## src/rtl/matrix_io_pkg.sv

```systemverilog
// Shared types and sizes for the matrix I/O sequencer.
package matrix_io_pkg;

  localparam int unsigned BYTES_PER_MATRIX = 8;
  localparam int unsigned MATRIX_BITS      = 64;

  typedef enum logic [1:0] {
    StLoadA,
    StLoadB,
    StWait,
    StDrain
  } seq_state_t;

endpackage

```

## src/rtl/matrix_byte_packer.sv

```systemverilog
// Eight-byte MSB-first shift register with load enable and a 3-bit byte count.
module matrix_byte_packer
  import matrix_io_pkg::*;
(
  input  logic                   clk,
  input  logic                   rst,
  input  logic                   load_en,
  input  logic [7:0]             byte_in,
  output logic [MATRIX_BITS-1:0] word,
  output logic [2:0]             count
);

  // Count wraps 7->0 on the eighth byte, which is exactly the phase boundary.
  always_ff @(posedge clk or posedge rst) begin
    if (rst) begin
      word  <= '0;
      count <= '0;
    end else if (load_en) begin
      word  <= {word[MATRIX_BITS-9:0], byte_in};
      count <= count + 3'd1;
    end
  end

endmodule

```

## src/rtl/matrix_io_sequencer.sv

```systemverilog
// Streams two 8-byte operands into a multiply unit, waits a fixed latency for
// the result, then streams the 8 result bytes back out.
module matrix_io_sequencer
  import matrix_io_pkg::*;
#(
  parameter int unsigned CAPTURE_DELAY = 3
) (
  input  logic                   clk,
  input  logic                   rst,
  input  logic [7:0]             in_data,
  input  logic                   in_valid,
  output logic                   in_ready,
  output logic [MATRIX_BITS-1:0] matrix_a,
  output logic [MATRIX_BITS-1:0] matrix_b,
  output logic                   mat_start,
  input  logic [MATRIX_BITS-1:0] mmu_result,
  output logic [7:0]             out_data,
  output logic                   out_valid,
  input  logic                   out_ready,
  output logic                   busy,
  output logic                   frame_done
);

  seq_state_t state_q, state_d;

  logic                   a_load, b_load, a_last, b_last;
  logic [MATRIX_BITS-1:0] a_word, b_word;
  logic [2:0]             a_count, b_count;
  logic [3:0]             wait_count_q;
  logic [2:0]             out_count_q;
  logic [MATRIX_BITS-1:0] out_sr_q;
  logic                   capture, out_xfer;

  assign in_ready   = (state_q == StLoadA) || (state_q == StLoadB);
  assign a_load     = in_valid && (state_q == StLoadA);
  assign b_load     = in_valid && (state_q == StLoadB);
  assign a_last     = a_load && (a_count == 3'd7);
  assign b_last     = b_load && (b_count == 3'd7);
  assign capture    = (state_q == StWait) && (wait_count_q == 4'(CAPTURE_DELAY - 1));
  assign out_valid  = (state_q == StDrain);
  assign out_xfer   = out_valid && out_ready;
  assign out_data   = out_sr_q[MATRIX_BITS-1 -: 8];
  assign frame_done = out_xfer && (out_count_q == 3'd7);
  assign busy       = !((state_q == StLoadA) && (a_count == 3'd0));

  matrix_byte_packer u_pack_a (
    .clk     (clk),
    .rst     (rst),
    .load_en (a_load),
    .byte_in (in_data),
    .word    (a_word),
    .count   (a_count)
  );

  matrix_byte_packer u_pack_b (
    .clk     (clk),
    .rst     (rst),
    .load_en (b_load),
    .byte_in (in_data),
    .word    (b_word),
    .count   (b_count)
  );

  always_comb begin
    state_d = state_q;
    unique case (state_q)
      StLoadA: if (a_last)     state_d = StLoadB;
      StLoadB: if (b_last)     state_d = StWait;
      StWait:  if (capture)    state_d = StDrain;
      StDrain: if (frame_done) state_d = StLoadA;
      default:                 state_d = StLoadA;
    endcase
  end

  always_ff @(posedge clk or posedge rst) begin
    if (rst) begin
      state_q      <= StLoadA;
      matrix_a     <= '0;
      matrix_b     <= '0;
      mat_start    <= 1'b0;
      wait_count_q <= '0;
      out_sr_q     <= '0;
      out_count_q  <= '0;
    end else begin
      state_q   <= state_d;
      mat_start <= b_last;
      // B's last byte is still on in_data, so splice it in rather than wait a cycle.
      if (b_last) begin
        matrix_a <= a_word;
        matrix_b <= {b_word[MATRIX_BITS-9:0], in_data};
      end
      if (state_q != StWait) begin
        wait_count_q <= '0;
      end else if (!capture) begin
        wait_count_q <= wait_count_q + 4'd1;
      end
      if (capture) begin
        out_sr_q <= mmu_result;
      end else if (out_xfer) begin
        out_sr_q <= {out_sr_q[MATRIX_BITS-9:0], 8'h00};
      end
      if (out_xfer) begin
        out_count_q <= out_count_q + 3'd1;
      end
    end
  end

endmodule

```

## config.mk

```make
export PLATFORM = ihp-sg13g2
export DESIGN_NAME = matrix_io_sequencer
export DESIGN_NICKNAME = d
export VERILOG_FILES = /design/src/rtl/matrix_io_pkg.sv /design/src/rtl/matrix_byte_packer.sv /design/src/rtl/matrix_io_sequencer.sv
export SDC_FILE = /design/constraint.sdc
export NUM_CORES = 1
export LEC_CHECK = 0
export BUFFER_PORTS_ARGS = -buffer_cell sg13g2_buf_2
export CAP_MARGIN = 20
export CORE_MARGIN = 20
export CORE_UTILIZATION = 40
export DETAILED_ROUTE_END_ITERATION = 7
export PLACE_DENSITY = 0.58
export SYNTH_ARGS = -nofsm -noshare
export SYNTH_HDL_FRONTEND = slang
export SYNTH_SLANG_ARGS = --single-unit
```

## constraint.sdc

```tcl
create_clock -name clk -period 8.3 [get_ports clk]
set_input_delay 1.245 -clock clk [delete_from_list [all_inputs] [get_ports clk]]
set_output_delay 1.245 -clock clk [all_outputs]
set_load 0.02 [all_outputs]
```

## ihp-sg13g2_excerpts/config.mk

```make
# From ihp-sg13g2/config.mk (excerpt)
# The design's config.mk overrides what is set with ?=.
export DONT_USE_CELLS += \
sg13g2_lgcp_1 \
sg13g2_sighold \
sg13g2_slgcp_1 \
sg13g2_dfrbp_2
export IO_PLACER_V ?= Metal2
export IO_PLACER_H ?= Metal3
export MIN_ROUTING_LAYER    ?= Metal2
export MAX_ROUTING_LAYER    ?= Metal5
```

## ihp-sg13g2_excerpts/tech.lef

```lef
# From ihp-sg13g2/lef/sg13g2_tech.lef (excerpt)
LAYER Metal1
  TYPE ROUTING ;
  DIRECTION HORIZONTAL ;
  PITCH 0.42 ;
  WIDTH 0.16 ;
END Metal1
LAYER Metal2
  TYPE ROUTING ;
  DIRECTION VERTICAL ;
  PITCH 0.48 ;
  WIDTH 0.20 ;
END Metal2
LAYER Metal3
  TYPE ROUTING ;
  DIRECTION HORIZONTAL ;
  PITCH 0.42 ;
  WIDTH 0.20 ;
END Metal3
LAYER Metal4
  TYPE ROUTING ;
  DIRECTION VERTICAL ;
  PITCH 0.48 ;
  WIDTH 0.20 ;
END Metal4
LAYER Metal5
  TYPE ROUTING ;
  DIRECTION HORIZONTAL ;
  PITCH 0.42 ;
  WIDTH 0.20 ;
END Metal5
# From ihp-sg13g2/lef/sg13g2_stdcell.lef (excerpt)
SITE CoreSite
  CLASS CORE ;
  SIZE 0.48 BY 3.78 ;
END CoreSite
```

## ihp-sg13g2_excerpts/setRC.tcl

```tcl
# From ihp-sg13g2/setRC.tcl (excerpt)
# Resistance in kohm and capacitance in pF, per um of wire. Final timing uses extracted values instead.
set_layer_rc -layer Metal2 -resistance 2.53519E-03 -capacitance 1.69121E-04
set_layer_rc -layer Metal3 -resistance 1.54329E-03 -capacitance 1.82832E-04
set_layer_rc -layer Metal4 -resistance 6.31424E-04 -capacitance 1.66454E-04
set_layer_rc -layer Metal5 -resistance 6.84051E-04 -capacitance 8.57431E-05
set_wire_rc -signal -resistance 2.07259E-03 -capacitance 1.73072E-04
set_wire_rc -clock -resistance 2.48603E-03 -capacitance 1.44812E-04
```

## ihp-sg13g2_excerpts/cells.lib

```liberty
/* Excerpt of the cell library that the flow read, with its values unchanged. It holds, for a
   selection of cell families, the type with the most instances after synthesis of the first run. It
   also covers part of the worst setup path after layout of the first run. Some of that path's arcs
   have their delay table, with only the index points near the path's slews and loads. Where several
   tables fit an arc's edges, the slowest sets its delay; tables that set no delay on this path are
   left out. Further tables are examples, with their first few index points only. Other cells,
   attributes and tables are omitted. */
/* ihp-sg13g2/lib/sg13g2_stdcell_typ_1p20V_25C.lib */
library (sg13g2_stdcell_typ_1p20V_25C) {
  delay_model : table_lookup;
  capacitive_load_unit (1,pf);
  leakage_power_unit : "1pW";
  time_unit : "1ns";
  voltage_unit : "1V";
  nom_temperature : 25;
  nom_voltage : 1.2;
  operating_conditions (sg13g2_stdcell_typ_1p20V_25C) {
    process : 1;
    temperature : 25;
    voltage : 1.2;
  }
  lu_table_template (TIMING_DELAY_7x7ds1) {
    variable_1 : input_net_transition;
    variable_2 : total_output_net_capacitance;
  }
  power_lut_template (passive_POWER_7x1ds1) {
    variable_1 : input_transition_time;
  }
  cell (sg13g2_and2_1) {
    area : 9.072;
    cell_leakage_power : 137.61;
    pin (X) {
      direction : "output";
      function : "(A*B)";
    }
    pin (A) {
      direction : "input";
      capacitance : 0.00254256;
    }
    pin (B) {
      direction : "input";
      capacitance : 0.00253612;
    }
  }
  cell (sg13g2_buf_1) {
    area : 7.2576;
    pin (X) {
      direction : "output";
      function : "A";
      timing () {
        related_pin : "A";
        timing_sense : positive_unate;
        timing_type : combinational;
        cell_rise (TIMING_DELAY_7x7ds1) {
          index_1 ("0.174, 0.3294, 0.6408");
          index_2 ("0.039, 0.0648, 0.108");
          values ( \
            "0.214343, 0.286279, 0.406452", \
            "0.246186, 0.317797, 0.437829", \
            "0.292117, 0.363637, 0.483223" \
          );
        }
      }
    }
    pin (A) {
      direction : "input";
      capacitance : 0.00226339;
    }
  }
  cell (sg13g2_dfrbpq_1) {
    area : 48.9888;
    cell_leakage_power : 510.516;
    pin (Q) {
      direction : "output";
      function : "IQ";
    }
    pin (CLK) {
      direction : "input";
      capacitance : 0.00276968;
      internal_power () {
        rise_power (passive_POWER_7x1ds1) {
          index_1 ("0.0186, 0.0966");
          values ( \
            "0.0110468, 0.0106605" \
          );
        }
      }
    }
    pin (D) {
      direction : "input";
      capacitance : 0.00141962;
    }
    pin (RESET_B) {
      direction : "input";
      capacitance : 0.00508666;
    }
    ff (IQ,IQN) {
      clear : "RESET_B'";
      clocked_on : "CLK";
      next_state : "D";
    }
  }
  cell (sg13g2_mux2_1) {
    area : 18.144;
    cell_leakage_power : 246.339;
    pin (X) {
      direction : "output";
      function : "(!S*A0)+(S*A1)";
      timing () {
        related_pin : "S";
        timing_sense : negative_unate;
        timing_type : combinational;
        when : "(A0 * !A1)";
        cell_fall (TIMING_DELAY_7x7ds1) {
          index_1 ("0.174, 0.3294, 0.6408");
          index_2 ("0.001, 0.0234, 0.039");
          values ( \
            "0.193266, 0.259153, 0.295551", \
            "0.223782, 0.289763, 0.326061", \
            "0.268417, 0.334422, 0.370815" \
          );
        }
      }
    }
    pin (A0) {
      direction : "input";
      capacitance : 0.00278055;
    }
    pin (A1) {
      direction : "input";
      capacitance : 0.00288461;
    }
    pin (S) {
      direction : "input";
      capacitance : 0.00505031;
    }
  }
  cell (sg13g2_nand2_1) {
    area : 7.2576;
    cell_leakage_power : 81.2456;
    pin (Y) {
      direction : "output";
      function : "!(A*B)";
    }
    pin (A) {
      direction : "input";
      capacitance : 0.00288593;
    }
    pin (B) {
      direction : "input";
      capacitance : 0.00297812;
    }
  }
  cell (sg13g2_nand3b_1) {
    area : 12.7008;
    pin (Y) {
      direction : "output";
      function : "!(!A_N*B*C)";
      timing () {
        related_pin : "C";
        timing_sense : negative_unate;
        timing_type : combinational;
        cell_fall (TIMING_DELAY_7x7ds1) {
          index_1 ("0.0186, 0.0966");
          index_2 ("0.039, 0.0648");
          values ( \
            "0.289526, 0.443685", \
            "0.320666, 0.475036" \
          );
        }
      }
    }
    pin (A_N) {
      direction : "input";
      capacitance : 0.00222256;
    }
    pin (B) {
      direction : "input";
      capacitance : 0.00297309;
    }
    pin (C) {
      direction : "input";
      capacitance : 0.00298984;
    }
  }
  cell (sg13g2_nor2_1) {
    area : 7.2576;
    pin (Y) {
      direction : "output";
      function : "!(A+B)";
      timing () {
        related_pin : "A";
        timing_sense : negative_unate;
        timing_type : combinational;
        cell_rise (TIMING_DELAY_7x7ds1) {
          index_1 ("0.3294, 0.6408, 1.263");
          index_2 ("0.001, 0.0234, 0.039");
          values ( \
            "0.0942048, 0.278964, 0.376611", \
            "0.113173, 0.354733, 0.468592", \
            "0.138483, 0.462657, 0.607311" \
          );
        }
      }
    }
    pin (A) {
      direction : "input";
      capacitance : 0.00304068;
    }
    pin (B) {
      direction : "input";
      capacitance : 0.00291906;
    }
  }
  cell (sg13g2_o21ai_1) {
    area : 9.072;
    cell_leakage_power : 126.64;
    pin (Y) {
      direction : "output";
      function : "!((A1+A2)*B1)";
    }
    pin (A1) {
      direction : "input";
      capacitance : 0.00337155;
    }
    pin (A2) {
      direction : "input";
      capacitance : 0.0033406;
    }
    pin (B1) {
      direction : "input";
      capacitance : 0.00320963;
    }
  }
}
```

# --- After elaboration in Yosys (flattened, before gate mapping) ---
# Cells that the tools add are included.
totals:
  ff_bits: 328
  in_bits: 76
classes:
  n_eq_ne: 13
  n_reduce_logical: 14
  n_mux: 9
  add_sub_neg: 4
ops:
  columns: ["operator", "count"]
  rows:
  - ["two-way mux 64 bit", 2]
  - ["adder 3 x 1 -> 3 bit, second input constant", 3]
  - ["equality test 3 bit, second input constant", 3]
  - ["logical AND 1 bit", 8]
  - ["two-way mux 2 bit", 4]
  - ["two-way mux 4 bit", 2]
  - ["inequality test 2 bit, second input constant", 4]
  - ["one-hot mux 2 bit (4 select lines)", 1]
  - ["adder 4 x 1 -> 4 bit, second input constant", 1]
  - ["equality test 2 bit, second input constant", 2]
  - ["equality test 4 x 2 -> 1 bit, second input constant", 1]
  - ["inequality test 2 x 1 -> 1 bit, second input constant", 2]
  - ["AND reduction 4 bit", 1]
  - ["zero test 3 bit", 1]
  - ["equality test 2 x 1 -> 1 bit, second input constant", 1]
  - ["zero test 2 bit", 1]
  - ["nonzero test 2 bit", 1]
  - ["zero test 1 bit", 1]
  - ["logical OR 1 bit", 1]

# --- Longest topological paths before layout ---
# Gate-level depths: netlist of the first run.
depth:
  depth_word: 5
  depth_mapped: 8
  mapped_depth_nobuf: 4

# --- Cells and area by module ---
# A second synthesis of the first run with hierarchy kept.
hier_totals:
  hier_cells: 954
  area_unflattened_um2: 25462.9
modules_own_cells:
  columns: ["module", "seq_area_each_um2", "instances", "area_each_um2", "cells_per_inst"]
  rows:
  - ["matrix_io_sequencer", 9895.7, 1, 15832.1, 664]
  - ["matrix_byte_packer", 3282.2, 2, 4815.4, 145]

# --- Worst setup path after synthesis of the first run ---
# Ideal clock, no wire load.
synth_timing:
  path_kind: "input-to-output"
  start: "input port out_ready"
  end: "output port frame_done"
  arrival_ns: 1.740
  path_stages: 5
  n_path_buf: 2
  setup_slack_ns: 5.315
  path_cell_list: "nand3_1 > buf_1 > buf_2 > nor2_1 > and2_1"
synth_via:
  elab_chain_len: 2
synth_rtl:
  columns: ["element", "line", "rtl"]
  rows:
  - ["start: declaration", "matrix_io_sequencer.sv:19", "input logic out_ready,"]
  - ["logical AND 1 bit", "matrix_io_sequencer.sv:41", "assign out_xfer = out_valid && out_ready;"]
  - ["logical AND 1 bit", "matrix_io_sequencer.sv:43", "assign frame_done = out_xfer && (out_count_q == 3'd7);"]
  - ["end: declaration", "matrix_io_sequencer.sv:21", "output logic frame_done"]
# Every way passes these cells.

# --- Worst setup path in the final report of the first run ---
layout_timing:
  start: "input port in_valid"
  end: "register matrix_a[26]"
layout_via:
  elab_chain_len: 2
layout_rtl:
  columns: ["element", "line", "rtl"]
  rows:
  - ["start: declaration", "matrix_io_sequencer.sv:11", "input logic in_valid,"]
  - ["logical AND 1 bit", "matrix_io_sequencer.sv:36", "assign b_load = in_valid && (state_q == StLoadB);"]
  - ["logical AND 1 bit", "matrix_io_sequencer.sv:38", "assign b_last = b_load && (b_count == 3'd7);"]
  - ["end signal: assignment", "matrix_io_sequencer.sv:89", "matrix_a <= a_word;"]
  - ["end: declaration", "matrix_io_sequencer.sv:13", "output logic [MATRIX_BITS-1:0] matrix_a,"]
# Every way passes these cells.
# A chain may end at the register's enable or synchronous reset.

# --- Use of the excerpt's cells after synthesis of the first run ---
synth_cells_by_type:
  columns: ["lib_cell", "count", "total_area_um2"]
  rows:
  - ["dfrbpq_1", 328, 16068.3]
  - ["mux2_1", 248, 4499.7]
  - ["nand2_1", 69, 500.8]
  - ["o21ai_1", 67, 607.8]
  - ["and2_1", 50, 453.6]
  - ["buf_1", 21, 152.4]
  - ["nor2_1", 7, 50.8]
  - ["nand3b_1", 1, 12.7]
  - ["other types (18)", 145, 1551.0]
  - ["total", 936, 23897.1]

# --- Worst setup path after layout of the first run, arc by arc ---
# Loads are pin plus wire capacitance. Wire resistance can move a delay away from a plain table lookup.
layout_launch:
  path_kind: "input-to-reg"
  port_arrival_ns: 1.2450
layout_path_arcs:
  columns: ["lib_cell", "arc", "edge_in_out", "wire_delay_in_ns", "input_slew_ns", "load_cap_pF", "arc_delay_ns", "t_out_ns"]
  rows:
  - ["buf_2", "A to X", "rise to rise", 0.0002, 0.0004, 0.0128, 0.0653, 1.3105]
  - ["nand3b_1", "C to Y", "rise to fall", 0.0002, 0.0359, 0.0457, 0.3358, 1.6466]
  - ["nor2_1", "A to Y", "fall to rise", 0.0005, 0.3914, 0.0259, 0.3104, 1.9575]
  - ["buf_1", "A to X", "rise to rise", 0.0002, 0.2609, 0.0559, 0.2778, 2.2355]
  - ["buf_1", "A to X", "rise to rise", 0.0024, 0.2324, 0.0472, 0.2487, 2.4866]
  - ["buf_1", "A to X", "rise to rise", 0.0008, 0.1975, 0.0428, 0.2290, 2.7163]
  - ["buf_1", "A to X", "rise to rise", 0.0005, 0.1799, 0.0463, 0.2357, 2.9526]
  - ["buf_1", "A to X", "rise to rise", 0.0005, 0.1938, 0.0502, 0.2491, 3.2021]
  - ["mux2_1", "S to X", "rise to fall", 0.0009, 0.2094, 0.0032, 0.2066, 3.4096]
layout_path_end:
  arrival_ns: 3.4096
  required_time_ns: 8.4905
  setup_slack_ns: 5.0809

==> metrics.yaml, run 1 <==
status: "completed"
cts_hold_buf: 0
core_region_area_um2: 58100
final_cell_mix: "328 x dfrbpq_1, 248 x mux2_1, 216 x buf_2"
slew_viol_final: 0
grtUsageTotal: 0.0678
ys_types: 26
drv_fanout: 0
synth_xor_area_frac: 0.00729
die_x_um: 284
setup_tns_ps: 0
ys_seq_elements: 328
via_count: 7604
grt_pass1_wl_um: 63600
r2r_setup_slack_ps: 5790
clockRootBuffer: "buf_8"
fillers: 3123
relSlewSlack: 0.834
drive_above_1_share: 0.217
place_area_um2: 26100
power_mw: 5.72
place_ws_ps: 4710
setup.worst_path.start_class: "input pin"
yosysSeqAreaShare: 0.672
io_buffer_count: 216
synth_area_um2: 23900
numCtsBuffers: 50
synth-simple-area-share: 0.0508
cts_resized: 0
tightest_slew_ps: 416
area_growth_pct: 19.0
die-area_um2: 80900
dp_hpwl_um: 32600
reg2reg_to: "matrix_a[26]"
detail_route.wl_per_cell_um: 33.0
synth_nets: 1012
tap_cells: 0
cts_htree_levels: 3
grt_pass1_vias: 8617
min-delay-path-class: "reg -> reg"
cts_buffer_depth: 3
layout_commonest_cell: "dfrbpq_1"
antenna_left: 0
diodes: 0
drt-total-wl_um: 41900
internal-power_mw: 4.54
start_util: 0.412
clockPowerShare: 0.240
place_congestion: 0.537
whs_path_depth: 1
power_leakage_nw: 2070
syn_avg_cell_area_um2: 25.5
ir_worst_vdd_uv: 2170
cts_tree: "done"
final_area_um2: 28400
synth_cells: 936
rsz0062_at_grt: "false"
yosys-mux-area-fraction: 0.188
fin_nets: 1341
critical-path-max-stage-delay_ps: 340
timing.rr.start: "state_q[1]"
power_density_nw_per_um2: 201
yosysWarnings: 1
ios: 217
maxCapViolations: 0
synth_compound_area_frac: 0.0474
postCtsSetupBuffers: 0
vias_per_cell: 5.99
clock_skew_ps: 8.75
floorplan.die.height_um: 284
clkSinkCount: 328
hold_path_end: "out_count_q[1]"
hold_viol: 0
rows: 63
layout_setup_ws_ps: 5080
antenna_found_initial: 0
cp_num_cells: 9
pwr-share-seq: 0.592
period_share: 0.388
overflow: 0
holdCritStartpoint: "out_count_q[1]"
grt_max_degree: 9
drt-pass1-iter-count: 4
worstPathArrival_ps: 3410
route.detailed.drc: 0
critical_path_required_ps: 8490
crit_chain: "buf_2, nand3b_1, nor2_1, buf_1, buf_1, buf_1, buf_1, buf_1, mux2_1"
p_sw_frac: 0.205
finalSetupViolations: 0
synth_comb_area_leader: "multiplexers"
clock_latency_ps: 310
critPathBufInv: 6
cpLargestDelayFamily: "buffers and inverters"
cp-end-kind: "flip-flop"
criticalPathCategory: "in -> reg"
fmax_mhz: 311
cpMostUsedCell: "buf_1"
drtIter0Drc: 251
clk_pin_slew_ps: 30
p_sw_mw: 1.17
cp_max_fo: 8
fin_crit_ps: 3220
hold_ws_ps: 280
cpMaxStageDelayCell: "nand3b_1"
comb_power_share: 0.168
r2r_cells: 8
state kept, by name (all words and copies together) (netlist names):
name / cells
u_pack_a.word: 64
u_pack_b.count: 3
wait_count_q: 4
out_sr_q: 64
u_pack_b.word: 56
mat_start: 1
u_pack_a.count: 3
matrix_b: 64
state_q: 2
matrix_a: 64
out_count_q: 3
cell usage after synthesis:
cell type  number  area (µm²)
dfrbpq_1      328       16100
mux2_1        248        4500
nand2_1        69         501
o21ai_1        67         608
and2_1         50         454
a21oi_1        47         426
buf_2          25         227
buf_1          21         152
buf_4          19         276
inv_1          11        59.9
a22oi_1         9        97.6
nor2_1          7        50.8
xnor2_1         7         102
nand3_1         5        45.4
xor2_1          5        72.6
buf_8           4        94.3
and3_1          2        25.4
nand2b_1        2        18.1
nor2b_1         2        18.1
or2_1           2        18.1
and4_1          1        14.5
nand2b_2        1        14.5
nand3b_1        1        12.7
nor3_1          1        9.07
nor4_1          1        10.9
nor4_2          1        21.8
metal layers:
metal | GRT usage | routed length (µm) | up-vias
Metal2 | 0.155 | 21700 | 3406
Metal3 | 0.118 | 19900 | 33
Metal4 | 0.00101 | 311 | 0
Metal1 | - | - | 4165
Metal5 | 0 | 0 | -
through the flow:
stage	util	std cells
4_1_cts	0.490	1270
3_3_place_gp	0.449	1213
3_5_place_dp	0.449	1213
6_report	0.490	1270
5_1_grt	0.490	1270
2_1_floorplan	-	936
how the worst max path moves through the flow:
stage              endpoint  startpoint
3_3_place_gp   matrix_a[20]    in_valid
2_1_floorplan     mat_start         rst
5_1_grt        matrix_a[24]    in_valid
6_report       matrix_a[26]    in_valid
4_1_cts        matrix_a[26]    in_valid
3_5_place_dp   matrix_a[18]    in_valid
power groups by stage:
stage | Clock (mW) | Combinational, mW | Sequential, mW
2_1_floorplan | 0 | 0.578 | 3.46
3_3_place_gp | 0 | 0.971 | 3.42
4_1_cts | 1.39 | 0.982 | 3.41
6_report | 1.37 | 0.960 | 3.39
3_5_place_dp | 0 | 0.980 | 3.42
5_1_grt | 1.44 | 1.05 | 3.46
final cells by class:
type,instances,area (µm²),area share
Timing Repair Buffer,346,2900,0.102
Sequential cell,328,16100,0.565
Inverter,11,59.9,0.00211
Clock buffer,57,2390,0.0840
Multi-Input combinational cell,528,7020,0.247
cells by family after synthesis:
kind of cell | Yosys count
xor+xnor | 12
flops | 328
buf+inv | 80
compound gates | 123
simple gates | 145
mux | 248
Note: power is estimated with default switching activity, not from simulation.
==> run 2, diff against run 1 <==
ABC_AREA = 1   (was unset)
PLACE_DENSITY = 0.6   (was 0.58)
clock period = 2.6 ns   (was 8.3 ns; I/O delays follow)
==> run 2 against run 1 <==
Routed wire length is 9.4% higher. Critical endpoint is now frame_done. Register-to-register slack got worse by 4900 ps. Synthesized cell count up 41%. Clock skew up 1.0 ps. Largest cell class unchanged. Worst setup slack worse by 4200 ps. Clock power grew to 3.2 times the previous value. Total power rose to 3.1 times the previous value.
==> metrics.yaml, run 2 <==
status: "completed"
drt-pass1-iter-count: 4  # unchanged
clk_pin_slew_ps: 30  # about the same
antenna_left: 0  # unchanged
critPathBufInv: 3  # -3
whs_path_depth: 3  # +2
drive_above_1_share: 0.173  # -0.0437
relSlewSlack: 0.903  # +0.0693
numCtsBuffers: 50  # unchanged
syn_avg_cell_area_um2: 18.7  # -27%
period_share: 0.668
grtUsageTotal: 0.0715  # +0.00372
area_growth_pct: 17.2
floorplan.die.height_um: 289  # +1.6%
synth_nets: 1400  # +38%
cp_num_cells: 6  # -3
grt_max_degree: 9  # unchanged
synth_area_leaders: "dfrbpq_1 65%, o21ai_1 13%, nand2_1 7.4%"
power_density_nw_per_um2: 604  # +200%
fin_nets: 1760  # +31%
synth_cells: 1324  # +41%
clkSinkCount: 328  # unchanged
synth_commonest_cells: "359 x o21ai_1, 328 x dfrbpq_1, 253 x nand2_1"
maxCapViolations: 0  # unchanged
clockRootBuffer: "buf_8"
place_congestion: 0.558  # +3.9%
clock_skew_ps: 9.78  # +1.03 ps
hold_ws_ps: 239  # -40.9 ps
rsz0062_at_grt: "false"
dp_hpwl_um: 36000  # +10%
grt_util_metal4: 0  # -0.00101
final_cell_mix: "359 x o21ai_1, 328 x dfrbpq_1, 253 x nand2_1"
die_x_um: 289  # +1.6%
critical_path_required_ps: 2210  # -6280 ps
cts_htree_levels: 3  # unchanged
layout_commonest_cell: "o21ai_1"
ys_seq_elements: 328  # unchanged
diodes: 0  # unchanged
postCtsSetupBuffers: 0  # unchanged
drv_fanout: 0  # unchanged
synth_top_area_frac: 0.649  # -0.0237
grt.busiest_layer: "Metal2"
antenna_found_initial: 0  # unchanged
tightest_slew_ps: 243  # -174 ps
synth_most_common_cell: "o21ai_1"
grt_pass1_wl_um: 71300  # +12%
core_region_area_um2: 61100  # +5.2%
critical-path-max-stage-delay_ps: 230  # -110 ps
cts_tree: "done"
die-area_um2: 83400  # +3.1%
slew_viol_final: 0  # unchanged
power_leakage_nw: 2190  # +6.0%
criticalPathCategory: "reg -> out"
vias_per_cell: 5.76  # -3.9%
grt_util_metal3: 0.118  # -0.000326
cpLargestDelayFamily: "simple AND/OR/NAND/NOR gates"
fmax_mhz: 575
cpMostUsedCell: "nand2_1"
rows: 65  # +3.2%
ir_worst_vdd_uv: 8210  # +280%
setup_tns_ps: 0  # unchanged
cts_buffer_depth: 3  # unchanged
cp_max_fo: 7  # -1
route.detailed.drc: 0  # unchanged
synthFlopType: "dfrbpq_1"
ys_types: 24  # -7.7%
drt-total-wl_um: 45900  # +9.4%
cts_hold_buf: 0  # unchanged
clock_latency_ps: 320  # about the same
worstPathArrival_ps: 1350  # -2060 ps
tap_cells: 0  # unchanged
via_count: 9721  # +28%
cp-end-kind: "output port"
use_metal2: 0.173  # +0.0181
crit_chain: "nand2_1, inv_1, nand2_1, buf_1, nor2b_1, buf_2"
start_util: 0.405  # -0.00605
yosysWarnings: 1  # unchanged
yosysSeqAreaShare: 0.649  # -0.0237
io_buffer_count: 216  # unchanged
cts_resized: 0  # unchanged
overflow: 0  # unchanged
ios: 217  # unchanged
drtIter0Drc: 425  # +69%
setup.worst_path.start_class: "flip-flop"
cpMaxStageDelayCell: "dfrbpq_1"
synth.largest_area_cell: "dfrbpq_1"
fin_crit_ps: 1740
detail_route.wl_per_cell_um: 27.1  # -18%
hold_viol: 0  # unchanged
r2r_cells: 12  # +4
finalSetupViolations: 0  # unchanged
synth_area_um2: 24800  # +3.7%
min-delay-path-class: "in -> reg"
grt_pass1_vias: 10379  # +20%
run 2: report_power, final:
group | total, mW | internal [mW] | switching [mW]
Sequential | 10.0 | 9.44 | 0.587
Combinational | 3.12 | 1.14 | 1.98
Clock | 4.39 | 2.92 | 1.47
run 2: layer usage:
metal | vias up | wire (µm)
Metal5 | - | 0
Metal4 | 0 | 510
Metal3 | 60 | 20900
Metal2 | 4419 | 24400
Metal1 | 5242 | -
run 2: kinds of logic after synthesis:
| kind of cell | Yosys count | synth area share |
|---|---|---|
| AND/OR/NAND/NOR | 292 | 0.0878 |
| flip-flops | 328 | 0.649 |
| XOR/XNOR | 6 | 0.00352 |
| multiplexers | 16 | 0.0117 |
| buffers and inverters | 283 | 0.101 |
| AO/OA/AOI/OAI | 399 | 0.147 |
run 2: worst paths after layout:
check                               startpoint             end  slack (ps)
worst max-delay path                state_q[0]      frame_done         860
worst min-delay path             mmu_result[0]     out_sr_q[0]         240
worst max register to register      state_q[0]    out_sr_q[29]         910
worst min register to register  out_count_q[2]  out_count_q[2]         280
max in group asynchronous                  rst    matrix_b[36]        1480
min in group asynchronous                  rst     out_sr_q[6]         320
run 2: through the flow:
step / setup slack (ps) / cell area [µm²] / total power [mW] / utilization / cells
floorplan: 576 / 24800 / 12.1 / - / 1324
global placement: 731 / 26600 / 13.2 / 0.436 / 1632
detailed placement: 701 / 26600 / 13.3 / 0.436 / 1632
CTS: 788 / 29000 / 17.7 / 0.475 / 1689
global route: 701 / 29000 / 18.3 / 0.475 / 1689
finish: 862 / 29000 / 17.5 / 0.475 / 1689
run 2: worst register-to-register path, stage by stage, from the launching register on:
cell and delay (ps):
dfrbpq_1 230, inv_4 40, nand2_2 60, nor2_2 50, nand2_2 70, buf_1 150, buf_1 190, buf_1 200
buf_1 200, buf_1 190, o21ai_1 90, o21ai_1 50, o21ai_1 60
run 2: final cells by class:
cell class                 count  area [µm²]
clock buffer                  57        2390
multi-input combinational    713        6200
timing repair buffer         396        3290
sequential                   328       16100
inverter                     195        1080
fill                        3479       32100
==> run 3, diff against run 2 <==
ABC_AREA = 0   (was 1)
PLACE_DENSITY = 0.58   (was 0.6)
clock period = 1.6 ns   (was 2.6 ns; I/O delays follow)
==> run 3 against run 2 <==
Clock power is 62% higher. Global-route usage is 0.48 points lower. Final area is 0.34% lower. Sequential share of layout area is 0.19 points higher. Routed wire length is 9.8% lower. Worst setup slack worse by 690 ps. First-iteration DRC count is 44% lower. Total power is 69% higher. Cell count is 23% lower.
==> metrics.yaml, run 3 (synthesis results as in run 1) <==
drt-total-wl_um: 41400  # -9.8%
comb_power_share: 0.171  # -0.007
antenna_left: 0  # unchanged
drive_above_1_share: 0.239  # +0.0664
cts_resized: 0  # unchanged
maxCapViolations: 0  # unchanged
dp_hpwl_um: 32400  # -10%
vias_per_cell: 5.91  # +2.7%
via_count: 7711  # -21%
pwr-share-seq: 0.591  # +0.019
cp_max_fo: 8  # +1
io_buffer_count: 216  # unchanged
overflow: 0  # unchanged
die-area_um2: 80900  # -3.0%
internal-power_mw: 23.7  # +75%
ir_worst_vdd_uv: 10700  # +31%
p_sw_frac: 0.204  # -0.0254
dp_cells: 1246  # -24%
layout_commonest_cell: "dfrbpq_1"
power_density_nw_per_um2: 1030  # +70%
clockRootBuffer: "buf_8"
slew_viol_final: 0  # unchanged
grtUsageTotal: 0.0667  # -0.00482
period_share: 0.890
hold_ws_ps: 80.4  # -159 ps
startpoint: "state_q[0]"
area_growth_pct: 21.1
relSlewSlack: 0.903  # about the same
power_leakage_nw: 2040  # -6.9%
p_sw_mw: 6.08  # +51%
hold_viol: 0  # unchanged
place_congestion: 0.542  # -2.8%
setup.worst_path.start_class: "flip-flop"
critical_path_required_ps: 1360  # -850 ps
drtIter0Drc: 238  # -44%
clk_pin_slew_ps: 30  # about the same
floorplan.die.height_um: 284  # -1.5%
cts_tree: "done"
timing.rr.start: "state_q[1]"
ios: 217  # unchanged
grt_pass1_wl_um: 62600  # -12%
min-delay-path-class: "in -> reg"
tightest_slew_ps: 244  # +1.69 ps
worstPathArrival_ps: 1180  # -170 ps
drt-pass1-iter-count: 4  # unchanged
grt_pass1_vias: 8689  # -16%
finalSetupViolations: 0  # unchanged
cts_htree_levels: 3  # unchanged
rsz0062_at_grt: "false"
cp-end-kind: "output port"
crit_chain: "buf_1, nand3_1, nor2_1, and2_1, buf_2"
fin_crit_ps: 1420
status: "completed"
fmax_mhz: 702
core_region_area_um2: 58100  # -4.9%
cts_buffer_depth: 3  # unchanged
rows: 63  # -3.1%
die_x_um: 284  # -1.5%
holdCritStartpoint: "mmu_result[33]"
cpMaxStageDelayCell: "dfrbpq_1"
grt_max_degree: 9  # unchanged
clock_latency_ps: 320  # about the same
critPathBufInv: 2  # -1
start_util: 0.412  # +0.00605
clockPowerShare: 0.239  # -0.011
cpLargestDelayFamily: "simple AND/OR/NAND/NOR gates"
drv_fanout: 0  # unchanged
clkSinkCount: 328  # unchanged
r2r_setup_slack_ps: 290  # -620 ps
critical-path-max-stage-delay_ps: 200  # -30 ps
antenna_found_initial: 0  # unchanged
numCtsBuffers: 50  # unchanged
setup_tns_ps: 0  # unchanged
final_cell_mix: "328 x dfrbpq_1, 248 x mux2_1, 238 x buf_2"
route.detailed.drc: 0  # unchanged
clock_skew_ps: 11.2  # +1.37 ps
diodes: 0  # unchanged
detail_route.wl_per_cell_um: 31.7  # +17%
fin_cells: 1304  # -23%
tap_cells: 0  # unchanged
criticalPathCategory: "reg -> out"
fin_nets: 1375  # -22%
fillers: 3141  # -9.7%
[run 3: worst min-delay path: cells and delay by family]
family,cells,cell delay (ps)
buffers and inverters,1,60
AND/OR/NAND/NOR,1,30
AO/OA/AOI/OAI,1,40
[run 3: area by class of cell]
type	instances	area, µm²	share of cell area
Sequential cell	328	16100	0.555
Multi-Input combinational cell	528	7020	0.243
Inverter	11	72.6	0.00251
Timing Repair Buffer	380	3380	0.117
Clock buffer	57	2390	0.0826
[run 3: stage by stage]
step | setup WS (ps) | instance area [µm²] | total power, mW | util
after floorplan | 435 | 23900 | 20.7 | -
after CTS | 146 | 28900 | 30.0 | 0.498
after global routing | 71.5 | 28900 | 31.0 | 0.498
final | 175 | 28900 | 29.7 | 0.498
after detailed placement | 231 | 26500 | 22.9 | 0.457
after global placement | 245 | 26500 | 22.9 | 0.457
[run 3: what timing repair did]
action / 4_1_cts / 5_1_grt
hold buffers: 0 / 0
endpoints found under the setup margin: 1 / 0
setup buffers: 1 / 0
[run 3: power by group through the flow]
| stage | registers [mW] | clock network [mW] | logic, mW |
|---|---|---|---|
| 2_1_floorplan | 17.7 | 0 | 3.00 |
| 3_3_place_gp | 17.7 | 0 | 5.12 |
| 3_5_place_dp | 17.8 | 0 | 5.16 |
| 4_1_cts | 17.7 | 7.20 | 5.17 |
| 5_1_grt | 18.0 | 7.45 | 5.54 |
| 6_report | 17.6 | 7.10 | 5.07 |
[run 3: layer usage]
layer | global-route usage | vias up | routed length, µm
Metal4 | 0 | 0 | 286
Metal5 | 0 | - | 0
Metal3 | 0.120 | 38 | 20500
Metal2 | 0.149 | 3424 | 20600
Metal1 | - | 4249 | -
[run 3: path summary, 6_finish.rpt]
check | cells after the start | endpoint
worst max-delay path | 5 | frame_done
max in group asynchronous | 5 | matrix_a[37]
worst min register to register | 1 | u_pack_b.count[2]
worst min-delay path | 3 | out_sr_q[33]
worst max register to register | 6 | matrix_a[42]
min in group asynchronous | 3 | out_sr_q[4]
